`config.mk`:
```
export PLATFORM = asap7
export DESIGN_NAME = led_pattern_gen
export DESIGN_NICKNAME = d
export VERILOG_FILES = /design/src/rtl/led_test_pkg.sv /design/src/rtl/led_pattern_gen.sv
export SDC_FILE = /design/constraint.sdc
export NUM_CORES = 1
export LEC_CHECK = 0
export ABC_CLOCK_PERIOD_IN_PS = 475
export BUFFER_PORTS_ARGS = -buffer_cell BUFx2_ASAP7_75t_R
export CORE_AREA = 0.5 0.5 17.3 17.5
export CORNER = TC
export DETAILED_ROUTE_END_ITERATION = 8
export DIE_AREA = 0 0 17.8 18
export GPL_ROUTABILITY_DRIVEN = 0
export PLACE_DENSITY_LB_ADDON = 0.3
export SLEW_MARGIN = 15
export SYNTH_ARGS = -nofsm -noshare
export SYNTH_HDL_FRONTEND = slang
export SYNTH_SLANG_ARGS = --single-unit
```
`constraint.sdc`:
```
# times in ps, capacitances in fF
create_clock -name vclk -period 475
set_input_delay 95 -clock vclk [all_inputs]
set_output_delay 95 -clock vclk [all_outputs]
set_load 2 [all_outputs]
```
`src/rtl/led_test_pkg.sv`:
```
// Shared types and constants for the LED matrix self-test sequencer.
package led_test_pkg;

    localparam int NUM_ROWS        = 16;
    localparam int NUM_COLS        = 16;
    localparam int BOARD_ROW_FIRST = 10;
    localparam logic [NUM_COLS-1:0] BOARD_ROW_MASK = 16'hFE00;

    typedef enum logic [2:0] {
        SOLID_RED,
        SOLID_GRN,
        SOLID_YEL,
        BOARD,
        CHECKER,
        SWEEP
    } phase_t;

    typedef logic [NUM_ROWS-1:0][NUM_COLS-1:0] frame_t;

endpackage

```
`src/rtl/led_pattern_gen.sv`:
```
// Combinational map from (phase, sweep column) to the red and green frames.
module led_pattern_gen
    import led_test_pkg::*;
(
    input  phase_t     phase,
    input  logic [3:0] col,
    output frame_t     red,
    output frame_t     grn
);

    always_comb begin
        // NOTE: every output gets a default before the case so no path leaves it unassigned (no latch).
        red = '0;
        grn = '0;
        case (phase)
            SOLID_RED: red = '1;
            SOLID_GRN: grn = '1;
            SOLID_YEL: begin
                red = '1;
                grn = '1;
            end
            BOARD: begin
                for (int r = BOARD_ROW_FIRST; r < NUM_ROWS; r++)
                    red[r] = BOARD_ROW_MASK;
            end
            CHECKER: begin
                for (int r = 0; r < NUM_ROWS; r++)
                    for (int c = 0; c < NUM_COLS; c++) begin
                        red[r][c] = ((r + c) % 2) == 0;
                        grn[r][c] = ((r + c) % 2) != 0;
                    end
            end
            SWEEP: begin
                for (int r = 0; r < NUM_ROWS; r++)
                    grn[r][col] = 1'b1;
            end
            default: ;
        endcase
    end

endmodule

```
==> results of run 1 <==
per-stage QoR:
| step | total power [mW] | setup TNS [ps] | hold slack (ps) |
|---|---|---|---|
| after floorplan | 0.188 | -4174 | 223 |
| after global placement | 0.207 | 0 | 284 |
| after detailed placement | 0.206 | 0 | 284 |
| after CTS | 0.206 | 0 | 284 |
| after global routing | 0.212 | 0 | 289 |
| final | 0.204 | 0 | 282 |
cell families after synthesis:
group | after synthesis
buffers and inverters | 492
AND/OR/NAND/NOR | 21
XOR/XNOR | 1
AO/OA/AOI/OAI | 30
power by group through the flow:
| stage | clock (mW) | combinational, mW | sequential [mW] |
|---|---|---|---|
| final | 0 | 0.204 | 0 |
| after floorplan | 0 | 0.188 | 0 |
| after CTS | 0 | 0.206 | 0 |
| after detailed placement | 0 | 0.206 | 0 |
| after global placement | 0 | 0.207 | 0 |
| after global routing | 0 | 0.212 | 0 |
layout make-up:
cell class | count | area (sq um)
inverter | 6 | 0.306
tap | 124 | 3.62
timing repair buffer | 524 | 38.4
multi-input combinational | 52 | 7.03
fill | 1169 | 231
how the worst max path moves through the flow:
stage	startpoint	to	cells past startpoint	slack [ps]
2_1_floorplan	phase[2]	red[100]	3	-39
3_5_place_dp	phase[0]	grn[234]	6	70
6_report	phase[0]	grn[234]	6	72
3_3_place_gp	phase[0]	grn[112]	6	72
4_1_cts	phase[0]	grn[42]	6	69
5_1_grt	phase[0]	grn[234]	6	59
cell usage in the layout, fill, tap and decap left out:
cell     synthesis  layout
BUFx3            4       2
INVx3            1       1
OR2x2            2       2
AND4x1           1       1
NOR2x2           1       2
AND5x1           2       2
NOR3x1           1       1
BUFx6f           5       3
AND2x2           1       1
AO211x2         14      14
INVx2            1       1
BUFx2          476     519
AO21x1          14      14
INVx1            4       4
AND4x2           1       1
NOR2x1           2       1
AND3x1           8       8
OR3x1            2       2
AOI21x1          2       2
XNOR2x1          1       1
routing by layer:
layer,vias up,share of wire (%),GRT usage (%)
M3,575,37,6.52
M6,0,0,0
M5,0,12,2.57
M2,1383,34,6.78
M7,-,0,0
M4,227,17,3.23
M1,1279,-,-
==> results_dict.tcl, run 1 <==
set metrics [dict create \
    status "completed" \
    critPathCaptureType "primary output" \
    fin_crit_sh_pct 84.8 \
    finalHoldViolations 0 \
    rows 62 \
    ctsResizeCount 0 \
    synth_top_area_share_pct 80.1 \
    post-cts-setup-buffers 0 \
    io_buffers 519 \
    cp_cell_sequence "BUFx2 > XNOR2x1 > NOR2x2 > BUFx6f > AO21x1 > BUFx2" \
    max_stage_delay_ps 46 \
    syn-num-nets 551 \
    wl_m3_microns 445 \
    start_kind "input pin" \
    drv_cap 0 \
    fin_ws_ps 72.0 \
    dr.pass1.iters 2 \
    dp_hpwl_microns 1070 \
    n_antenna_cell 0 \
    io_pins 519 \
    drive_gt1_share_pct 93.8 \
    path_buf_inv 3 \
    syn_area_sq_um 43.3 \
    wl_m2_microns 406 \
    grt_pass1_vias 3392 \
    synthTopCellsByArea "BUFx2, AO211x2, AO21x1, BUFx6f, AND3x1" \
    finalNonFillerCells 706 \
    drc_errors 0 \
    drv_slew 0 \
    die_x_microns 17.8 \
    track_usage_pct 3.82 \
    yosysSeqAreaShare_pct 0 \
    netlist-cell-type-count 21 \
    dp_slack_ps 69.6 \
    synthCells 544 \
    setup_viol 0 \
    core_area_sq_um 280 \
    die_h_microns 18 \
    min_from "phase[0]" \
    yosys.area_share.xor_xnor_pct 0.404 \
    wl_per_cell_microns 1.72 \
    seq_power_share_pct 0 \
    p_per_area_nw_per_um2 4120 \
    grt_max_degree 108 \
    tightest_slew_ps 151 \
    p_int_uw 87.4 \
    ant_nets 0 \
    path_class "input pin to primary output" \
    nClkBuffers 0 \
    rsz0062_at_grt "false" \
    area_growth_pct 14.0 \
    postLayoutCellArea_sq_um 49.4 \
    path_common_cell "BUFx2" \
    start_util_pct 15.5 \
    grt_pass1_wl_microns 1610 \
    cp_data_arrival_time_ps 308 \
    min_to "red[156]" \
    yosysMostFrequentCell "BUFx2" \
    slew_headroom_pct 52.8 \
    min_path_type "input pin to primary output" \
    hold_depth 3 \
    wl_microns 1210 \
    syn_avg_cell_area_sq_um 0.0796 \
    synth_top_cell_by_area "BUFx2" \
    dpl-instance-area_sq_um 49.4 \
    fin_crit_ps 403 \
    synthAdderAreaFrac_pct 0 \
    first_iter_violations 35 \
    layout.nets 591 \
    power_switching_uw 116 \
    cp_top_family "buffers and inverters" \
    dpl.cell_count 706 \
    wl_m4_microns 211 \
    layout.area.seq_sq_um 0 \
    comb_power_share_pct 100.0 \
    worstPathRequired_ps 380 \
    vias_per_cell 4.91 \
    grt_overflow 0 \
    ir_drop_mv 0.909 \
    utilization_pct 17.6 \
    ys_warn_count 1 \
    design.seq.count 0 \
    vias 3464 \
    ys_top_cells_by_count "BUFx2, AO211x2, AO21x1" \
    fmax_ghz 2.48 \
    switching_share_pct 57.1 \
    synth_comb_area_leader "buffers and inverters" \
    holdBufCountCts 0 \
    synth_compound_area_share_pct 10.9 \
    crit_fanout 25 \
    leakage_nw 46.0 \
    synthSimpleGateAreaFrac_pct 4.78 \
    p_clk_share_pct 0 \
    die-area_sq_um 320 \
    slowest_stage "AO21x1" \
]
No activity file was read; power rests on OpenSTA's default activity.
==> inputs of run 2 (changes only) <==
Settings changed: ABC_AREA set to 1, ABC_CLOCK_PERIOD_IN_PS 475 to 410, CORE_AREA 0.5 0.5 17.3 17.5 to 0.5 0.5 17.4 17.6, DIE_AREA 0 0 17.8 18 to 0 0 17.9 18.1.
Clock period 475 ps to 410 ps, I/O delays scaled along.
==> run 2 against run 1 <==
Worst hold slack got worse by 21 ps. Count of clock-buffer cells in the layout did not move. Global-route usage fell by 0.14 points. Cell area rose by 1.9%.
==> results_dict.tcl, run 2 <==
set metrics [dict create \
    die-area_sq_um 324 \
    synthTopCellsByArea "BUFx2, NAND2x1, NAND3x1, AND2x2, NOR2x1" \
    start_kind "input pin" \
    nClkBuffers 0 \
    ys_warn_count 1 \
    utilization_pct 17.6 \
    layout.area.seq_sq_um 0 \
    wl_per_cell_microns 1.61 \
    worstPathRequired_ps 328 \
    grt_pass1_vias 3408 \
    fin_crit_sh_pct 92.6 \
    final_cell_mix "BUFx2, NAND2x1, NAND3x1, INVx1, AND2x2" \
    start_util_pct 15.0 \
    io_pins 519 \
    multi_input_area_sq_um 7.45 \
    tightest_slew_ps 104 \
    ys_top_cells_by_count "BUFx2, NAND2x1, NAND3x1" \
    synth_top_area_share_pct 80.8 \
    rows 63 \
    layout.nets 613 \
    fin_crit_ps 380 \
    setup_viol 0 \
    drive_gt1_share_pct 89.4 \
    fmax_ghz 2.63 \
    postLayoutCellArea_sq_um 50.3 \
    status "completed" \
    yosysSeqAreaShare_pct 0 \
    synth_top_cell_by_area "BUFx2" \
    design.seq.count 0 \
    finalNonFillerCells 730 \
    grt_overflow 0 \
    min_path_type "input pin to primary output" \
    ir_drop_mv 1.01 \
    slew_headroom_pct 67.4 \
    holdBufCountCts 0 \
    p_per_area_nw_per_um2 4800 \
    dpl.cell_count 730 \
    vias 3491 \
    crit_fanout 8 \
    dp_hpwl_microns 1040 \
    grt_pass1_wl_microns 1580 \
    yosysMostFrequentCell "BUFx2" \
    grt_max_degree 52 \
    dp_slack_ps 23.8 \
    fin_ws_ps 30.4 \
    path_class "input pin to primary output" \
    core_area_sq_um 287 \
    netlist-cell-type-count 15 \
    die_x_microns 17.9 \
    finalHoldViolations 0 \
    tns_ps 0 \
    drc_errors 0 \
    layout_commonest_cell "BUFx2" \
    syn_avg_cell_area_sq_um 0.0774 \
    syn_area_sq_um 43.0 \
    drv_cap 0 \
    wl_microns 1180 \
    critPathCaptureType "primary output" \
    die_h_microns 18.1 \
    filler_cell_count 1233 \
    hold_depth 4 \
    dr.pass1.iters 2 \
    synthCells 555 \
    area_growth_pct 17.1 \
    n_antenna_cell 0 \
    io_buffers 519 \
    post-cts-setup-buffers 0 \
    syn-num-nets 562 \
    timing.hold.ws_ps 261 \
    track_usage_pct 3.68 \
    first_iter_violations 20 \
    ctsResizeCount 0 \
    cp_data_arrival_time_ps 298 \
    totalPowerFinal_uw 242 \
    vias_per_cell 4.78 \
    dpl-instance-area_sq_um 50.3 \
    leakage_nw 47.1 \
    ant_nets 0 \
    rsz0062_at_grt "false" \
    drv_slew 0 \
]
run 2: final timing paths:
path                 start       end  slack, ps
setup / recovery  phase[0]  grn[178]         30
hold / removal    phase[2]  red[105]        261
run 2: worst max-delay path, stage by stage:
cell and delay, ps:
BUFx2 26, INVx1 25, NOR3x2 30, BUFx3 39, NAND3x1 24, NAND2x1 32, BUFx2 33
run 2: power by group:
part | internal (mW) | switching, mW | total (mW)
clock | 0 | 0 | 0
sequential | 0 | 0 | 0
combinational | 0.101 | 0.140 | 0.242
total | 0.101 | 0.140 | 0.242
run 2: metal layers:
metal | wire length [microns] | up-vias | track usage (%) | share of wire [%]
M1 | - | 1295 | - | -
M2 | 410 | 1389 | 6.74 | 35
M3 | 444 | 585 | 6.46 | 38
M4 | 203 | 222 | 3.12 | 17
M5 | 119 | 0 | 1.97 | 10
M6 | 0 | 0 | 0 | 0
M7 | 0 | - | 0 | 0
run 2: final cells by class:
| type | instances | share of cell area (%) |
|---|---|---|
| multi-input combinational | 69 | 14.8 |
| timing repair buffer | 528 | 77.2 |
| tap | 126 | 7.30 |
| inverter | 7 | 0.666 |
run 2: cells by family (layout without fill, tap and decap cells):
logic type | Yosys count | after routing | share of synthesized area, %
compound gates | 3 | 3 | 0.713
xor+xnor | 1 | 1 | 0.373
simple gates | 65 | 65 | 16.1
buf+inv | 486 | 535 | 82.8
